[src/rtl/id_exe.sv]
// ============================================================================
// Module  : id_exe
// Purpose : Decode-to-execute pipeline register with stall hold, bubble
//           insertion and load-hazard feedback. Optional perf counters are
//           built when ID_EXE_PERF_EN is defined.
// Revision: 1.0 - initial release
// ============================================================================
`default_nettype none

module id_exe #(
    parameter int ADDR_WIDTH     = 32,
    parameter int DATA_WIDTH     = 32,
    parameter int RADDR_WIDTH    = 5,
    parameter int CSR_ADDR_WIDTH = 12,
    parameter int CNT_WIDTH      = 32
) (
    input  logic                      clk_i,
    input  logic                      rst_i,
    input  logic [5:0]                stall_i,
    input  logic                      flush_i,
    input  logic [DATA_WIDTH-1:0]     inst_i,
    input  logic [ADDR_WIDTH-1:0]     inst_addr_i,
    input  logic [DATA_WIDTH-1:0]     op1_i,
    input  logic [DATA_WIDTH-1:0]     op2_i,
    input  logic                      reg_we_i,
    input  logic [RADDR_WIDTH-1:0]    reg_waddr_i,
    input  logic                      csr_we_i,
    input  logic [CSR_ADDR_WIDTH-1:0] csr_addr_i,
    output logic [DATA_WIDTH-1:0]     inst_o,
    output logic [ADDR_WIDTH-1:0]     inst_addr_o,
    output logic [DATA_WIDTH-1:0]     op1_o,
    output logic [DATA_WIDTH-1:0]     op2_o,
    output logic                      reg_we_o,
    output logic [RADDR_WIDTH-1:0]    reg_waddr_o,
    output logic                      csr_we_o,
    output logic [CSR_ADDR_WIDTH-1:0] csr_addr_o,
    output logic                      valid_o,
    output logic [RADDR_WIDTH-1:0]    exe_rd_o,
    output logic                      pre_inst_is_load_o,
    output logic [CNT_WIDTH-1:0]      bubble_cnt_o,
    output logic [CNT_WIDTH-1:0]      flush_cnt_o
);

    localparam logic [DATA_WIDTH-1:0] c_NOP         = DATA_WIDTH'(32'h0000_0013);
    localparam logic [6:0]            c_INST_TYPE_L = 7'b000_0011;

    logic [DATA_WIDTH-1:0]     r_inst;
    logic [ADDR_WIDTH-1:0]     r_inst_addr;
    logic [DATA_WIDTH-1:0]     r_op1;
    logic [DATA_WIDTH-1:0]     r_op2;
    logic                      r_reg_we;
    logic [RADDR_WIDTH-1:0]    r_reg_waddr;
    logic                      r_csr_we;
    logic [CSR_ADDR_WIDTH-1:0] r_csr_addr;
    logic                      r_valid;

    logic w_exe_stall;
    logic w_id_stall;
    logic w_insert_bubble;

    assign w_exe_stall     = stall_i[3];
    assign w_id_stall      = stall_i[2];
    assign w_insert_bubble = flush_i | w_id_stall;

    // Only the id/exe bits of the ctrl stall vector matter to this stage.
    logic w_unused_stall;
    assign w_unused_stall = ^{stall_i[5:4], stall_i[1:0]};

    always_ff @(posedge clk_i) begin
        if (rst_i || (!w_exe_stall && w_insert_bubble)) begin
            r_inst      <= c_NOP;
            r_inst_addr <= '0;
            r_op1       <= '0;
            r_op2       <= '0;
            r_reg_we    <= 1'b0;
            r_reg_waddr <= '0;
            r_csr_we    <= 1'b0;
            r_csr_addr  <= '0;
            r_valid     <= 1'b0;
        end else if (!w_exe_stall) begin
            r_inst      <= inst_i;
            r_inst_addr <= inst_addr_i;
            r_op1       <= op1_i;
            r_op2       <= op2_i;
            r_reg_we    <= reg_we_i;
            r_reg_waddr <= reg_waddr_i;
            r_csr_we    <= csr_we_i;
            r_csr_addr  <= csr_addr_i;
            r_valid     <= (inst_i != c_NOP);
        end
    end

    assign inst_o      = r_inst;
    assign inst_addr_o = r_inst_addr;
    assign op1_o       = r_op1;
    assign op2_o       = r_op2;
    assign reg_we_o    = r_reg_we;
    assign reg_waddr_o = r_reg_waddr;
    assign csr_we_o    = r_csr_we;
    assign csr_addr_o  = r_csr_addr;
    assign valid_o     = r_valid;

    // Hazard feedback to id is derived purely from the registered slot.
    assign exe_rd_o           = r_reg_we ? r_reg_waddr : '0;
    assign pre_inst_is_load_o = r_valid && (r_inst[6:0] == c_INST_TYPE_L);

`ifdef ID_EXE_PERF_EN
    logic [CNT_WIDTH-1:0] r_bubble_cnt;
    logic [CNT_WIDTH-1:0] r_flush_cnt;

    // Flush outranks the decode stall, so an edge counts in at most one counter.
    always_ff @(posedge clk_i) begin
        if (rst_i) begin
            r_bubble_cnt <= '0;
            r_flush_cnt  <= '0;
        end else if (!w_exe_stall) begin
            if (flush_i) begin
                if (r_flush_cnt != '1) r_flush_cnt <= r_flush_cnt + CNT_WIDTH'(1);
            end else if (w_id_stall) begin
                if (r_bubble_cnt != '1) r_bubble_cnt <= r_bubble_cnt + CNT_WIDTH'(1);
            end
        end
    end

    assign bubble_cnt_o = r_bubble_cnt;
    assign flush_cnt_o  = r_flush_cnt;
`else
    assign bubble_cnt_o = '0;
    assign flush_cnt_o  = '0;
`endif

endmodule

`default_nettype wire
[config.mk]
export PLATFORM = asap7
export DESIGN_NAME = id_exe
export DESIGN_NICKNAME = d
export VERILOG_FILES = /design/src/rtl/id_exe.sv
export SDC_FILE = /design/constraint.sdc
export NUM_CORES = 1
export LEC_CHECK = 0
export ABC_CLOCK_PERIOD_IN_PS = 190
export BUFFER_PORTS_ARGS = -buffer_cell BUFx4_ASAP7_75t_R
export CORE_ASPECT_RATIO = 0.8
export CORE_MARGIN = 1
export CORE_UTILIZATION = 42
export CORNER = TC
export CTS_BUF_LIST = BUFx16f_ASAP7_75t_R
export CTS_CLUSTER_DIAMETER = 20
export CTS_CLUSTER_SIZE = 28
export DETAILED_ROUTE_END_ITERATION = 10
export PLACE_DENSITY = 0.77
export SLEW_MARGIN = 5
export SYNTH_ARGS = -nofsm -noshare
export SYNTH_HDL_FRONTEND = slang
export SYNTH_SLANG_ARGS = --single-unit
[constraint.sdc]
# times in ps, capacitances in fF
create_clock -name clk_i -period 190 [get_ports clk_i]
set_clock_uncertainty 15 [all_clocks]
set_input_delay 28.5 -clock clk_i [delete_from_list [all_inputs] [get_ports clk_i]]
set_output_delay 28.5 -clock clk_i [all_outputs]
set_load 5 [all_outputs]
# After elaboration in Yosys (flattened, before gate mapping)
# Cells that the tools add are included.
[classes] add_sub_neg=0 n_mul=0 div=0 magnitude_cmp=0 n_eq_ne=2 n_shift=0 mux=1 n_bitwise=1 reduce_logical=4
[ops] op="32-bit by 5-bit inequality test with 1-bit output (second input constant)" count=1
[ops] op="7-bit by 2-bit == test with 1-bit output (second input constant)" count=1
[ops] op="5-bit two-way mux" count=1
[ops] op="1-bit logical AND" count=2
[ops] op="1-bit zero test" count=1
[ops] op="1-bit logical OR" count=1
[ops] op="1-bit OR" count=1
[totals] regBits=148 latch_bits=0 mem_bits_rw=0 romBits=0 output_inout_bits=218 word_cells=17 memories=0

# Longest topological paths before layout
# Gate-level depths: netlist of the first run.
[depth] word_depth=3 ltp_mapped=6 ltp_nobuf=4

# Least setup slack after synthesis of the first run
# OpenSTA, ideal clock, no wires.
[synth_timing] path_type="input to register" start="input port inst_i[29]" end="register r_valid, in the netlist valid_o" arrival_ps=176.6 t_required_ps=168.2 path_slack_ps=-8.4 cell_stages=4 n_path_buf=0 path_cell_list="OR4x1 -> OR5x1 -> OR4x1 -> OA211x2"
[synth_via] elab_chain_cells=1
[synth_rtl] item="start: declaration" line="21" source="input logic [DATA_WIDTH-1:0] inst_i,"
[synth_rtl] item="32-bit by 5-bit inequality test with 1-bit output" line="89" source="r_valid <= (inst_i != c_NOP);"
[synth_rtl] item="end signal: assignment" line="89"
[synth_rtl] item="end: declaration" line="55" source="logic r_valid;"
# No other way between the ends.
# A chain may end at the register's enable or synchronous reset.

# Final worst setup path of the first run
[layout_timing] start="register r_inst[6], in the netlist inst_o[6]" end="output port pre_inst_is_load_o"
[layout_via] elab_chain_cells=2
[layout_rtl] item="start: declaration" line="47" source="logic [DATA_WIDTH-1:0] r_inst;"
[layout_rtl] item="start signal: assignment" line="71" source="r_inst <= c_NOP;"
[layout_rtl] item="start signal: assignment" line="81" source="r_inst <= inst_i;"
[layout_rtl] item="7-bit by 2-bit == test with 1-bit output" line="105" source="assign pre_inst_is_load_o = r_valid && (r_inst[6:0] == c_INST_TYPE_L);"
[layout_rtl] item="1-bit logical AND" line="105"
[layout_rtl] item="end: declaration" line="39" source="output logic pre_inst_is_load_o,"
# No other way between the ends.

==> metrics.txt, run 1 <==
# TYPE chip_impl_metric gauge
chip_impl_info{name="status",value="complete, but fails checks"} 1
chip_impl_info{name="violations_in_the_final_reports",value="setup timing"} 1
chip_impl_metric{name="design_power_total",unit="µW"} 2870
chip_impl_metric{name="postSynthCellCount",unit=""} 731
chip_impl_metric{name="finalMaxSlewViolations",unit=""} 0
chip_impl_metric{name="reg2regPathDepth",unit=""} 3
chip_impl_info{name="top_post_synthesis_cells_by_area",value="DFFHQNx1_ASAP7_75t_R 48%, OA211x2_ASAP7_75t_R 19%, OR2x2_ASAP7_75t_R 14%"} 1
chip_impl_metric{name="setup_tns",unit="ps"} -436
chip_impl_info{name="min_to",value="inst_o[22]"} 1
chip_impl_metric{name="first_pass_iteration_count_of_the_detailed_router",unit=""} 4
chip_impl_metric{name="grt_start_max_net_pins",unit=""} 53
chip_impl_metric{name="routed_wl_m4",unit="µm"} 415
chip_impl_metric{name="tritoncts_num_sinks",unit=""} 148
chip_impl_metric{name="drive_gt1_frac",unit=""} 0.749
chip_impl_metric{name="ys_ff_latch",unit=""} 148
chip_impl_metric{name="boundaryPins",unit=""} 374
chip_impl_metric{name="wl_m3",unit="mm"} 1.04
chip_impl_metric{name="finish.net_count",unit=""} 1256
chip_impl_metric{name="p_leak",unit="µW"} 0.169
chip_impl_metric{name="dp_hpwl",unit="mm"} 1.76
chip_impl_metric{name="dieHeight",unit="µm"} 15.1
chip_impl_metric{name="ys_types",unit=""} 18
chip_impl_metric{name="power_frac_comb",unit=""} 0.209
chip_impl_metric{name="power_switching",unit="µW"} 774
chip_impl_metric{name="p_int",unit="µW"} 2100
chip_impl_metric{name="avg_inst_size_synth",unit="µm²"} 0.124
chip_impl_info{name="clockRootBuffer",value="BUFx16f_ASAP7_75t_R"} 1
chip_impl_metric{name="worst_path_largest_cell_delay",unit="ps"} 54
chip_impl_metric{name="grt_pass1_wl",unit="mm"} 3.67
chip_impl_metric{name="placement_rows",unit=""} 48
chip_impl_metric{name="clkSlewWorstSetupHoldPaths",unit="ps"} 13
chip_impl_info{name="yosys.area.top_type",value="DFFHQNx1_ASAP7_75t_R"} 1
chip_impl_metric{name="layout-area-overhead-vs-synth",unit="%"} 59.8
chip_impl_info{name="endpoint_kind",value="output pin"} 1
chip_impl_info{name="tritoncts",value="done"} 1
chip_impl_metric{name="worstMarginPinSlew",unit="ps"} 87.2
chip_impl_metric{name="grtUsagem4",unit=""} 0.0670
chip_impl_metric{name="design.core.area",unit="µm²"} 212
chip_impl_info{name="r2r_end",value="reg_we_o"} 1
chip_impl_metric{name="max-vdd-ir-drop",unit="V"} 0.0136
chip_impl_metric{name="register_to_register_path_setup_slack",unit="ps"} 25
chip_impl_metric{name="report.final.hold_viol_count",unit=""} 0
chip_impl_metric{name="fraction_of_the_cycle_the_final_worst_path_needs",unit=""} 1.32
chip_impl_metric{name="wl_per_cell",unit="µm"} 2.08
chip_impl_metric{name="layoutNonFillerInstCount",unit=""} 1209
chip_impl_metric{name="power_switching_share",unit=""} 0.270
chip_impl_metric{name="min_period",unit="ps"} 252
chip_impl_metric{name="first_global_vias",unit=""} 7133
chip_impl_info{name="startpoint_kind_of_the_worst_setup_timing_path",value="register"} 1
chip_impl_info{name="rsz0062_at_grt",value="true"} 1
chip_impl_metric{name="gr-usage-m2",unit=""} 0.225
chip_impl_metric{name="timing.max_cap.violations",unit=""} 0
chip_impl_info{name="hold_path_class",value="in -> reg"} 1
chip_impl_metric{name="crit_required",unit="ps"} 147
chip_impl_metric{name="max_buffers_root_to_sink",unit=""} 2
chip_impl_metric{name="timing.max_slew.rel_slack",unit=""} 0.728
chip_impl_metric{name="h-tree-depth",unit=""} 4
chip_impl_metric{name="first_iter_violations",unit=""} 189
chip_impl_info{name="r2r_start",value="reg_we_o"} 1
chip_impl_metric{name="ys_seq_area_frac",unit=""} 0.477
chip_impl_metric{name="multi_input_area",unit="µm²"} 32.6
chip_impl_metric{name="numCtsBuffers",unit=""} 17
chip_impl_metric{name="power.sequential.fraction",unit=""} 0.353
chip_impl_info{name="crit_path_top_delay_cell",value="DFFHQNx1_ASAP7_75t_R"} 1
chip_impl_metric{name="track_usage",unit=""} 0.103
chip_impl_metric{name="power.density",unit="mW/mm²"} 19800
chip_impl_metric{name="fmax",unit="MHz"} 3970
chip_impl_metric{name="peak_fanout_along_the_critical_path",unit=""} 2
chip_impl_metric{name="fillers",unit=""} 961
chip_impl_metric{name="insertedDiodeCount",unit=""} 0
chip_impl_metric{name="start_util",unit=""} 0.427
chip_impl_metric{name="vias_per_cell",unit=""} 6.25
chip_impl_metric{name="synthDominantCellAreaShare",unit=""} 0.477
chip_impl_metric{name="die_w",unit="µm"} 18.4
chip_impl_metric{name="drt-total-wl",unit="mm"} 2.52
chip_impl_metric{name="timing.final.ws_setup",unit="ps"} -61.6
chip_impl_metric{name="dp_worst_setup_slack",unit="ps"} -37.8
chip_impl_metric{name="register_area",unit="µm²"} 43.2
chip_impl_metric{name="fp.dieArea",unit="µm²"} 279
chip_impl_metric{name="worst_hold_slack",unit="ps"} 4.63
chip_impl_metric{name="placed_cells_incl_taps",unit=""} 1103
chip_impl_metric{name="buffer_ports.inserted",unit=""} 305
chip_impl_metric{name="mappedNetlistArea",unit="µm²"} 90.5
chip_impl_metric{name="drt_drc_violations_left",unit=""} 0
chip_impl_metric{name="global_route.overflow_total",unit=""} 0
chip_impl_info{name="crit_path_cell_trace",value="AND4x1 > AND5x2 > BUFx6f"} 1
chip_impl_info{name="launch_point_of_the_worst_hold_path",value="rst_i"} 1
chip_impl_metric{name="grtUsagem3",unit=""} 0.174
chip_impl_metric{name="p_clk_frac",unit=""} 0.438
chip_impl_metric{name="vias",unit=""} 7559
chip_impl_info{name="gr-max-usage-layer",value="M2"} 1
chip_impl_metric{name="whs_path_depth",unit=""} 3
chip_impl_info{name="crit_type",value="reg -> out"} 1
chip_impl_metric{name="synth_warnings",unit=""} 1
chip_impl_metric{name="clkLatencyLatePin",unit="ps"} 60
chip_impl_metric{name="place.gp.congestion",unit=""} 0.547
chip_impl_metric{name="detail-route-antenna-nets",unit=""} 0
chip_impl_metric{name="setup_viol_count_final",unit=""} 53
chip_impl_metric{name="worst_ep_arrival_time",unit="ps"} 208
chip_impl_metric{name="wirelength_m2",unit="µm"} 875
## synth_stat cells (all sizes together)
library cell	number
TIELO	1
OR5	3
BUF	113
NOR2	8
OR3	1
AND5	1
OR2	143
AO21	4
OA211	144
OA21	1
NAND2	5
DFFHQN	148
AND4	1
OR4	5
INV	150
AND2	3
## power groups by stage
| stage | combinational, µW | sequential, µW | clock [µW] |
|---|---|---|---|
| 5_1_grt | 619 | 1010 | 1300 |
| 3_5_place_dp | 508 | 1030 | 0 |
| 4_1_cts | 581 | 1010 | 1270 |
| 3_3_place_gp | 507 | 1030 | 0 |
| 2_1_floorplan | 339 | 1030 | 0 |
| 6_report | 599 | 1010 | 1260 |
## per-stage QoR
step	util	area [µm²]
after floorplan	-	93.5
after global placement	0.572	121
after detailed placement	0.572	121
after CTS	0.664	141
after global routing	0.682	145
final	0.682	145
## worst max-delay path: cells and delay by family, from the launching register on
family	cells	cell delay [ps]
and+or+nand+nor	2	72
DFF	1	54
buffers and inverters	1	20
## logic make-up after synthesis
| group | Yosys count | share of synthesized area |
|---|---|---|
| buffers and inverters | 263 | 0.165 |
| and+or+nand+nor | 170 | 0.167 |
| AOI/OAI and AO/OA | 149 | 0.191 |
| DFF | 148 | 0.477 |
| other | 1 | 0.000483 |
## sequential cells by signal, summed over array words and instances, names as in the netlist
signal,count
inst_addr_o,32
inst_o,32
op1_o,32
csr_we_o,1
csr_addr_o,12
valid_o,1
reg_waddr_o,5
reg_we_o,1
op2_o,32
## metal layers
layer / vias to the layer above / share of wire
M1: 2932 / -
M2: 3756 / 0.35
M3: 652 / 0.41
M4: 219 / 0.17
M5: 0 / 0.073
M6: 0 / 0
M7: - / 0
## worst max-delay path by stage
stage,from,to,slack [ps],depth (start not counted)
6_report,inst_o[6],pre_inst_is_load_o,-62,3
5_1_grt,inst_o[5],pre_inst_is_load_o,-68,3
4_1_cts,inst_o[4],pre_inst_is_load_o,-65,3
3_5_place_dp,stall_i[3],inst_o[15],-38,5
3_3_place_gp,stall_i[3],inst_o[13],-36,5
2_1_floorplan,inst_i[29],valid_o,1,4
## layout by cell type (no fill, tap or decap), types with 2 or more instances in the layout
cell,instances
INVx6_ASAP7_75t_R,2
CKINVDCx6p67_ASAP7_75t_R,2
BUFx16f_ASAP7_75t_R,21
TIELOx1_ASAP7_75t_R,64
NOR2x1_ASAP7_75t_R,7
OR4x1_ASAP7_75t_R,5
BUFx3_ASAP7_75t_R,86
AND2x2_ASAP7_75t_R,3
CKINVDCx5p33_ASAP7_75t_R,2
NAND2x1_ASAP7_75t_R,5
BUFx2_ASAP7_75t_R,3
BUFx6f_ASAP7_75t_R,160
OR5x1_ASAP7_75t_R,3
OR2x2_ASAP7_75t_R,143
INVx2_ASAP7_75t_R,109
AO21x1_ASAP7_75t_R,4
INVx1_ASAP7_75t_R,42
INVx3_ASAP7_75t_R,2
OA211x2_ASAP7_75t_R,144
BUFx4_ASAP7_75t_R,151
DFFHQNx1_ASAP7_75t_R,147
## area by class of cell
cell class / count / share of cell area
Clock buffer: 21 / 0.0465
Clock inverter: 11 / 0.0138
Inverter: 150 / 0.0564
Multi-Input combinational cell: 319 / 0.225
Sequential cell: 148 / 0.298
Tap cell: 96 / 0.0193
Tie cell: 64 / 0.0193
Timing Repair Buffer: 400 / 0.321
## repair_timing
item | in CTS | in global routing
endpoints found under the setup margin | 154 | 154
hold buffers | 3 | 0
setup buffers | 43 | 31
pin swaps | 7 | 4
endpoints found under the hold margin | 3 | 0
resized for setup | 335 | 82
(Power assumes the default switching activity.)
==> run 2: changes to the inputs <==
BUFFER_PORTS_ARGS = -buffer_cell BUFx2_ASAP7_75t_R   (was -buffer_cell BUFx4_ASAP7_75t_R)
CAP_MARGIN = 10   (was not set)
==> run 2 against run 1 <==
Against the previous run:
- the flow still finishes with violations (setup timing)
- power is 6.4% lower
- cell area shrank 10%
- flip-flop and latch count unchanged
- first-iteration DRC count increased by 14%
- non-clock buffer count grew 8
- critical path depth did not move
- sequential share of layout area is 3.3 points higher
- largest cell class is now flip-flops and latches
- highest routed layer unchanged
==> metrics.txt, run 2 (synthesized netlist as in run 1, its figures left out) <==
# TYPE chip_impl_metric gauge
chip_impl_info{name="status",value="complete, but fails checks"} 1
chip_impl_info{name="violations_in_the_final_reports",value="setup timing"} 1
chip_impl_metric{name="h-tree-depth",unit=""} 4
chip_impl_metric{name="vias_per_cell",unit=""} 6.30
chip_impl_metric{name="gr-usage-m2",unit=""} 0.228
chip_impl_metric{name="insertedDiodeCount",unit=""} 0
chip_impl_metric{name="timing.max_slew.rel_slack",unit=""} 0.735
chip_impl_metric{name="post_dp_cell_area",unit="µm²"} 113
chip_impl_metric{name="first_global_vias",unit=""} 6951
chip_impl_metric{name="layout-area-overhead-vs-synth",unit="%"} 43.9
chip_impl_info{name="tritoncts",value="done"} 1
chip_impl_metric{name="boundaryPins",unit=""} 374
chip_impl_metric{name="peak_fanout_along_the_critical_path",unit=""} 2
chip_impl_metric{name="first_pass_iteration_count_of_the_detailed_router",unit=""} 4
chip_impl_metric{name="grt_pass1_wl",unit="mm"} 3.61
chip_impl_metric{name="detail-route-antenna-nets",unit=""} 0
chip_impl_metric{name="wl_m3",unit="mm"} 1.01
chip_impl_info{name="critPathLaunch",value="inst_o[6]"} 1
chip_impl_info{name="startpoint_kind_of_the_worst_setup_timing_path",value="register"} 1
chip_impl_metric{name="worst_path_largest_cell_delay",unit="ps"} 54
chip_impl_info{name="endpoint_kind",value="output pin"} 1
chip_impl_metric{name="routed_wl_m4",unit="µm"} 391
chip_impl_info{name="crit_path_top_delay_cell",value="DFFHQNx1_ASAP7_75t_R"} 1
chip_impl_metric{name="design_power_total",unit="µW"} 2690
chip_impl_info{name="r2r_start",value="inst_o[5]"} 1
chip_impl_metric{name="wirelength_m2",unit="µm"} 886
chip_impl_metric{name="worst_ep_arrival_time",unit="ps"} 207
chip_impl_metric{name="global_route.overflow_total",unit=""} 0
chip_impl_info{name="hold_path_class",value="in -> reg"} 1
chip_impl_metric{name="vias",unit=""} 7662
chip_impl_metric{name="start_util",unit=""} 0.427
chip_impl_metric{name="design.core.area",unit="µm²"} 212
chip_impl_metric{name="dieHeight",unit="µm"} 15.1
chip_impl_metric{name="fin_area",unit="µm²"} 130
chip_impl_metric{name="clkSlewWorstSetupHoldPaths",unit="ps"} 14
chip_impl_info{name="endpoint",value="pre_inst_is_load_o"} 1
chip_impl_metric{name="drt-total-wl",unit="mm"} 2.47
chip_impl_info{name="r2r_end",value="inst_o[5]"} 1
chip_impl_metric{name="first_iter_violations",unit=""} 216
chip_impl_metric{name="wl_per_cell",unit="µm"} 2.03
chip_impl_metric{name="grt_start_max_net_pins",unit=""} 52
chip_impl_metric{name="finish.net_count",unit=""} 1264
chip_impl_metric{name="dp_hpwl",unit="mm"} 1.76
chip_impl_metric{name="buffer_ports.inserted",unit=""} 305
chip_impl_info{name="most_common_cell_after_layout_fill_and_taps_aside",value="BUFx3_ASAP7_75t_R"} 1
chip_impl_metric{name="power.density",unit="mW/mm²"} 20600
chip_impl_metric{name="max-vdd-ir-drop",unit="V"} 0.0130
chip_impl_metric{name="clkLatencyLatePin",unit="ps"} 59
chip_impl_metric{name="track_usage",unit=""} 0.102
chip_impl_info{name="crit_path_cell_trace",value="AND4x1 > AND5x2 > BUFx6f"} 1
chip_impl_metric{name="finalMaxSlewViolations",unit=""} 0
chip_impl_metric{name="numCtsBuffers",unit=""} 17
chip_impl_metric{name="die_w",unit="µm"} 18.4
chip_impl_info{name="rsz0062_at_grt",value="true"} 1
chip_impl_metric{name="register_to_register_path_setup_slack",unit="ps"} 39
chip_impl_metric{name="min_period",unit="ps"} 251
chip_impl_metric{name="grtUsagem3",unit=""} 0.168
chip_impl_metric{name="timing.final.ws_setup",unit="ps"} -60.9
chip_impl_metric{name="p_leak",unit="µW"} 0.135
chip_impl_metric{name="fmax",unit="MHz"} 3990
chip_impl_metric{name="tritoncts_num_sinks",unit=""} 148
chip_impl_metric{name="worstMarginPinSlew",unit="ps"} 85.0
chip_impl_metric{name="placement_rows",unit=""} 48
chip_impl_info{name="mostFrequentLayoutCells",value="237 x BUFx3_ASAP7_75t_R, 154 x BUFx2_ASAP7_75t_R, 147 x DFFHQNx1_ASAP7_75t_R"} 1
chip_impl_info{name="gr-max-usage-layer",value="M2"} 1
chip_impl_metric{name="fillers",unit=""} 1063
chip_impl_metric{name="place.gp.congestion",unit=""} 0.564
chip_impl_metric{name="fraction_of_the_cycle_the_final_worst_path_needs",unit=""} 1.32
chip_impl_metric{name="max_buffers_root_to_sink",unit=""} 2
chip_impl_metric{name="reg2regPathDepth",unit=""} 4
chip_impl_metric{name="timing.max_cap.violations",unit=""} 0
chip_impl_info{name="crit_type",value="reg -> out"} 1
chip_impl_metric{name="grtUsagem4",unit=""} 0.0621
chip_impl_info{name="clockRootBuffer",value="BUFx16f_ASAP7_75t_R"} 1
chip_impl_metric{name="report.final.hold_viol_count",unit=""} 0
chip_impl_metric{name="drive_gt1_frac",unit=""} 0.662
chip_impl_metric{name="drt_drc_violations_left",unit=""} 0
chip_impl_metric{name="fp.dieArea",unit="µm²"} 279
chip_impl_metric{name="crit_required",unit="ps"} 147
chip_impl_metric{name="setup_viol_count_final",unit=""} 127
## run 2: layout make-up
class | instances | area (µm²) | area share
Sequential cell | 148 | 43.2 | 0.332
Timing Repair Buffer | 408 | 34.6 | 0.265
Multi-Input combinational cell | 319 | 32.6 | 0.250
Inverter | 150 | 6.71 | 0.0515
Clock buffer | 19 | 6.09 | 0.0468
Tap cell | 96 | 2.80 | 0.0215
Tie cell | 64 | 2.80 | 0.0215
Clock inverter | 12 | 1.55 | 0.0119
## run 2: where the power goes
part	total [µW]	switching, µW	internal, µW
Sequential	1010	16.4	989
Clock	1170	450	716
Combinational	516	272	243
## run 2: worst min path at each step
stage | start | end | slack, ps | cells past startpoint
4_1_cts | inst_addr_i[29] | inst_addr_o[29] | 3 | 3
3_3_place_gp | inst_i[4] | inst_o[4] | 52 | 4
6_report | reg_we_i | reg_we_o | 5 | 3
2_1_floorplan | inst_i[0] | inst_o[0] | 30 | 3
3_5_place_dp | inst_i[4] | inst_o[4] | 51 | 4
5_1_grt | inst_addr_i[29] | inst_addr_o[29] | 4 | 3
## run 2: routing by layer
layer	share of wire	vias to the layer above
M5	0.072	0
M6	0	0
M3	0.41	672
M1	-	2947
M2	0.36	3831
M7	0	-
M4	0.16	212
## run 2: metrics by stage
step / cells / setup WS, ps / hold WS, ps / TNS (ps) / util
final: 1216 / -60.9 / 5.25 / -630 / 0.614
after global routing: 1216 / -68.0 / 3.58 / -1403 / 0.614
after CTS: 1190 / -64.6 / 2.65 / -884 / 0.603
after detailed placement: 1107 / -25.8 / 51.0 / -2226 / 0.533
after global placement: 1107 / -25.1 / 51.5 / -2120 / 0.533
after floorplan: 794 / 0.973 / 30.1 / 0 / -
## run 2: repair_timing
| item | 4_1_cts | 5_1_grt |
|---|---|---|
| pin swaps | 4 | 2 |
| endpoints found under the setup margin | 154 | 154 |
| endpoints found under the hold margin | 4 | 0 |
| resized for setup | 175 | 4 |
| gates cloned | 0 | 0 |
| hold buffers | 4 | 0 |
| setup buffers | 50 | 26 |
## run 2: worst max-delay path, delay by kind of cell (launching register included)
kind	cells	cell delay, ps
DFF	1	54
buffers and inverters	1	20
and+or+nand+nor	2	70
==> run 3: changes to the inputs <==
CTS_BUF_LIST = not set   (was BUFx16f_ASAP7_75t_R)
SKIP_LAST_GASP = 1   (was not set)
==> run 3 against run 2 <==
Against the previous run:
- the flow still finishes with violations (setup timing)
- utilization up 9.8 points
- cell count up 25%
- clock-buffer cell count up 2
- largest cell class is now buffers
- highest routed layer unchanged
==> metrics.txt, run 3 (synthesized netlist as in run 1, its figures left out) <==
# TYPE chip_impl_metric gauge
chip_impl_info{name="status",value="complete, but fails checks"} 1
chip_impl_info{name="violations_in_the_final_reports",value="setup timing"} 1
chip_impl_metric{name="reg2regPathDepth",unit=""} 5
chip_impl_metric{name="report.final.hold_viol_count",unit=""} 0
chip_impl_info{name="launch_point_of_the_worst_hold_path",value="inst_i[3]"} 1
chip_impl_metric{name="dp_worst_setup_slack",unit="ps"} -25.8
chip_impl_metric{name="power.density",unit="mW/mm²"} 17000
chip_impl_metric{name="min_period",unit="ps"} 276
chip_impl_metric{name="fraction_of_the_cycle_the_final_worst_path_needs",unit=""} 1.45
chip_impl_metric{name="grt_pass1_wl",unit="mm"} 4.28
chip_impl_info{name="r2r_end",value="valid_o"} 1
chip_impl_metric{name="die_w",unit="µm"} 18.4
chip_impl_metric{name="wl_m3",unit="mm"} 1.51
chip_impl_metric{name="finalMaxSlewViolations",unit=""} 0
chip_impl_metric{name="max_buffers_root_to_sink",unit=""} 2
chip_impl_metric{name="vias_per_cell",unit=""} 6.12
chip_impl_metric{name="insertedDiodeCount",unit=""} 0
chip_impl_info{name="min_to",value="inst_o[3]"} 1
chip_impl_metric{name="final_core_utilization",unit=""} 0.712
chip_impl_metric{name="p_leak",unit="µW"} 0.154
chip_impl_metric{name="clkLatencyLatePin",unit="ps"} 83
chip_impl_metric{name="buffer_ports.inserted",unit=""} 305
chip_impl_metric{name="tritoncts_num_sinks",unit=""} 148
chip_impl_metric{name="fp.dieArea",unit="µm²"} 279
chip_impl_metric{name="dp_hpwl",unit="mm"} 1.76
chip_impl_metric{name="drt_drc_violations_left",unit=""} 0
chip_impl_metric{name="design_power_total",unit="µW"} 2560
chip_impl_info{name="tritoncts",value="done"} 1
chip_impl_metric{name="placement_rows",unit=""} 48
chip_impl_metric{name="first_pass_iteration_count_of_the_detailed_router",unit=""} 4
chip_impl_metric{name="h-tree-depth",unit=""} 4
chip_impl_metric{name="vias",unit=""} 9313
chip_impl_metric{name="timing.max_cap.violations",unit=""} 0
chip_impl_info{name="hold_path_class",value="in -> reg"} 1
chip_impl_metric{name="timing.final.ws_setup",unit="ps"} -86.3
chip_impl_metric{name="detail-route-antenna-nets",unit=""} 0
chip_impl_metric{name="crit_required",unit="ps"} 147
chip_impl_metric{name="numCtsBuffers",unit=""} 17
chip_impl_metric{name="fmax",unit="MHz"} 3620
chip_impl_metric{name="timing.max_slew.rel_slack",unit=""} 0.735
chip_impl_info{name="most_common_cell_after_layout_fill_and_taps_aside",value="BUFx2_ASAP7_75t_R"} 1
chip_impl_metric{name="design.core.area",unit="µm²"} 212
chip_impl_info{name="r2r_start",value="valid_o"} 1
chip_impl_metric{name="routed_wl_m4",unit="µm"} 487
chip_impl_metric{name="finish.net_count",unit=""} 1569
chip_impl_metric{name="start_util",unit=""} 0.427
chip_impl_metric{name="drive_gt1_frac",unit=""} 0.735
chip_impl_metric{name="peak_fanout_along_the_critical_path",unit=""} 2
chip_impl_metric{name="layout-area-overhead-vs-synth",unit="%"} 66.8
chip_impl_info{name="endpoint_kind",value="output pin"} 1
chip_impl_metric{name="grt_start_max_net_pins",unit=""} 52
chip_impl_info{name="clockRootBuffer",value="BUFx4_ASAP7_75t_R"} 1
chip_impl_metric{name="global_route.overflow_total",unit=""} 0
chip_impl_metric{name="setup_viol_count_final",unit=""} 155
chip_impl_metric{name="wl_per_cell",unit="µm"} 2.06
chip_impl_metric{name="first_iter_violations",unit=""} 215
chip_impl_metric{name="dieHeight",unit="µm"} 15.1
chip_impl_metric{name="worst_ep_arrival_time",unit="ps"} 233
chip_impl_info{name="mostFrequentLayoutCells",value="449 x BUFx2_ASAP7_75t_R, 245 x BUFx3_ASAP7_75t_R, 147 x DFFHQNx1_ASAP7_75t_R"} 1
chip_impl_metric{name="register_to_register_path_setup_slack",unit="ps"} 11
chip_impl_metric{name="boundaryPins",unit=""} 374
chip_impl_metric{name="track_usage",unit=""} 0.119
chip_impl_info{name="rsz0062_at_grt",value="true"} 1
chip_impl_info{name="crit_type",value="reg -> out"} 1
chip_impl_metric{name="max-vdd-ir-drop",unit="V"} 0.00932
chip_impl_metric{name="place.gp.congestion",unit=""} 0.564
chip_impl_metric{name="drt-total-wl",unit="mm"} 3.14
chip_impl_metric{name="whs_path_depth",unit=""} 4
chip_impl_metric{name="first_global_vias",unit=""} 8583
chip_impl_metric{name="wirelength_m2",unit="µm"} 963
chip_impl_info{name="startpoint_kind_of_the_worst_setup_timing_path",value="register"} 1
chip_impl_metric{name="worstMarginPinSlew",unit="ps"} 84.9
chip_impl_metric{name="worst_hold_slack",unit="ps"} 5.34
chip_impl_metric{name="clkSlewWorstSetupHoldPaths",unit="ps"} 18
chip_impl_metric{name="setup_tns",unit="ps"} -4714
## run 3: changes by cell type in the layout (fill, tap and decap cells not counted), sizes merged
cell,delta
INV,-2
BUF,+307
## run 3: worst max-delay path, stage by stage (launching register included)
cell and delay, ps:
DFFHQNx1_ASAP7_75t_R 55, AND4x1_ASAP7_75t_R 36, AND5x2_ASAP7_75t_R 34, BUFx6f_ASAP7_75t_R 20
## run 3: repair_timing
item	in CTS	in global routing
setup buffers	50	36
pin swaps	4	0
resized for setup	174	10
endpoints found under the setup margin	154	154
hold buffers	239	60
hold endpoints to repair	148	33
## run 3: area by class of cell
type	count	area (µm²)
Fill cell	824	61.1
Timing Repair Buffer	713	57.0
Sequential cell	148	43.2
Multi-Input combinational cell	319	32.6
Inverter	150	6.74
Clock buffer	21	4.48
Tap cell	96	2.80
Tie cell	64	2.80
Clock inverter	10	1.43
## run 3: layer usage
layer,vias up,track usage,part of all wire
M5,0,0.0415,0.058
M6,0,0,0
M3,913,0.231,0.48
M2,4639,0.246,0.31
M1,3557,-,-
M7,-,0,0
M4,204,0.0675,0.16
## run 3: where the power goes
group,switching [µW],internal [µW]
clock network,405,523
registers,17.8,982
logic,312,325
total,734,1830
## run 3: per-stage QoR
stage          area (µm²)  cells
4_1_cts               143   1425
2_1_floorplan        93.5    794
6_report              151   1521
3_5_place_dp          113   1107
3_3_place_gp          113   1107
5_1_grt               151   1521
## run 3: how the worst max path moves through the flow
stage	startpoint	end	slack (ps)	cells past startpoint
5_1_grt	inst_o[6]	pre_inst_is_load_o	-95	3
6_report	inst_o[6]	pre_inst_is_load_o	-86	3
4_1_cts	inst_o[6]	pre_inst_is_load_o	-89	3
2_1_floorplan	inst_i[29]	valid_o	1	4
3_3_place_gp	stall_i[3]	op2_o[10]	-25	6
3_5_place_dp	stall_i[3]	op2_o[6]	-26	6
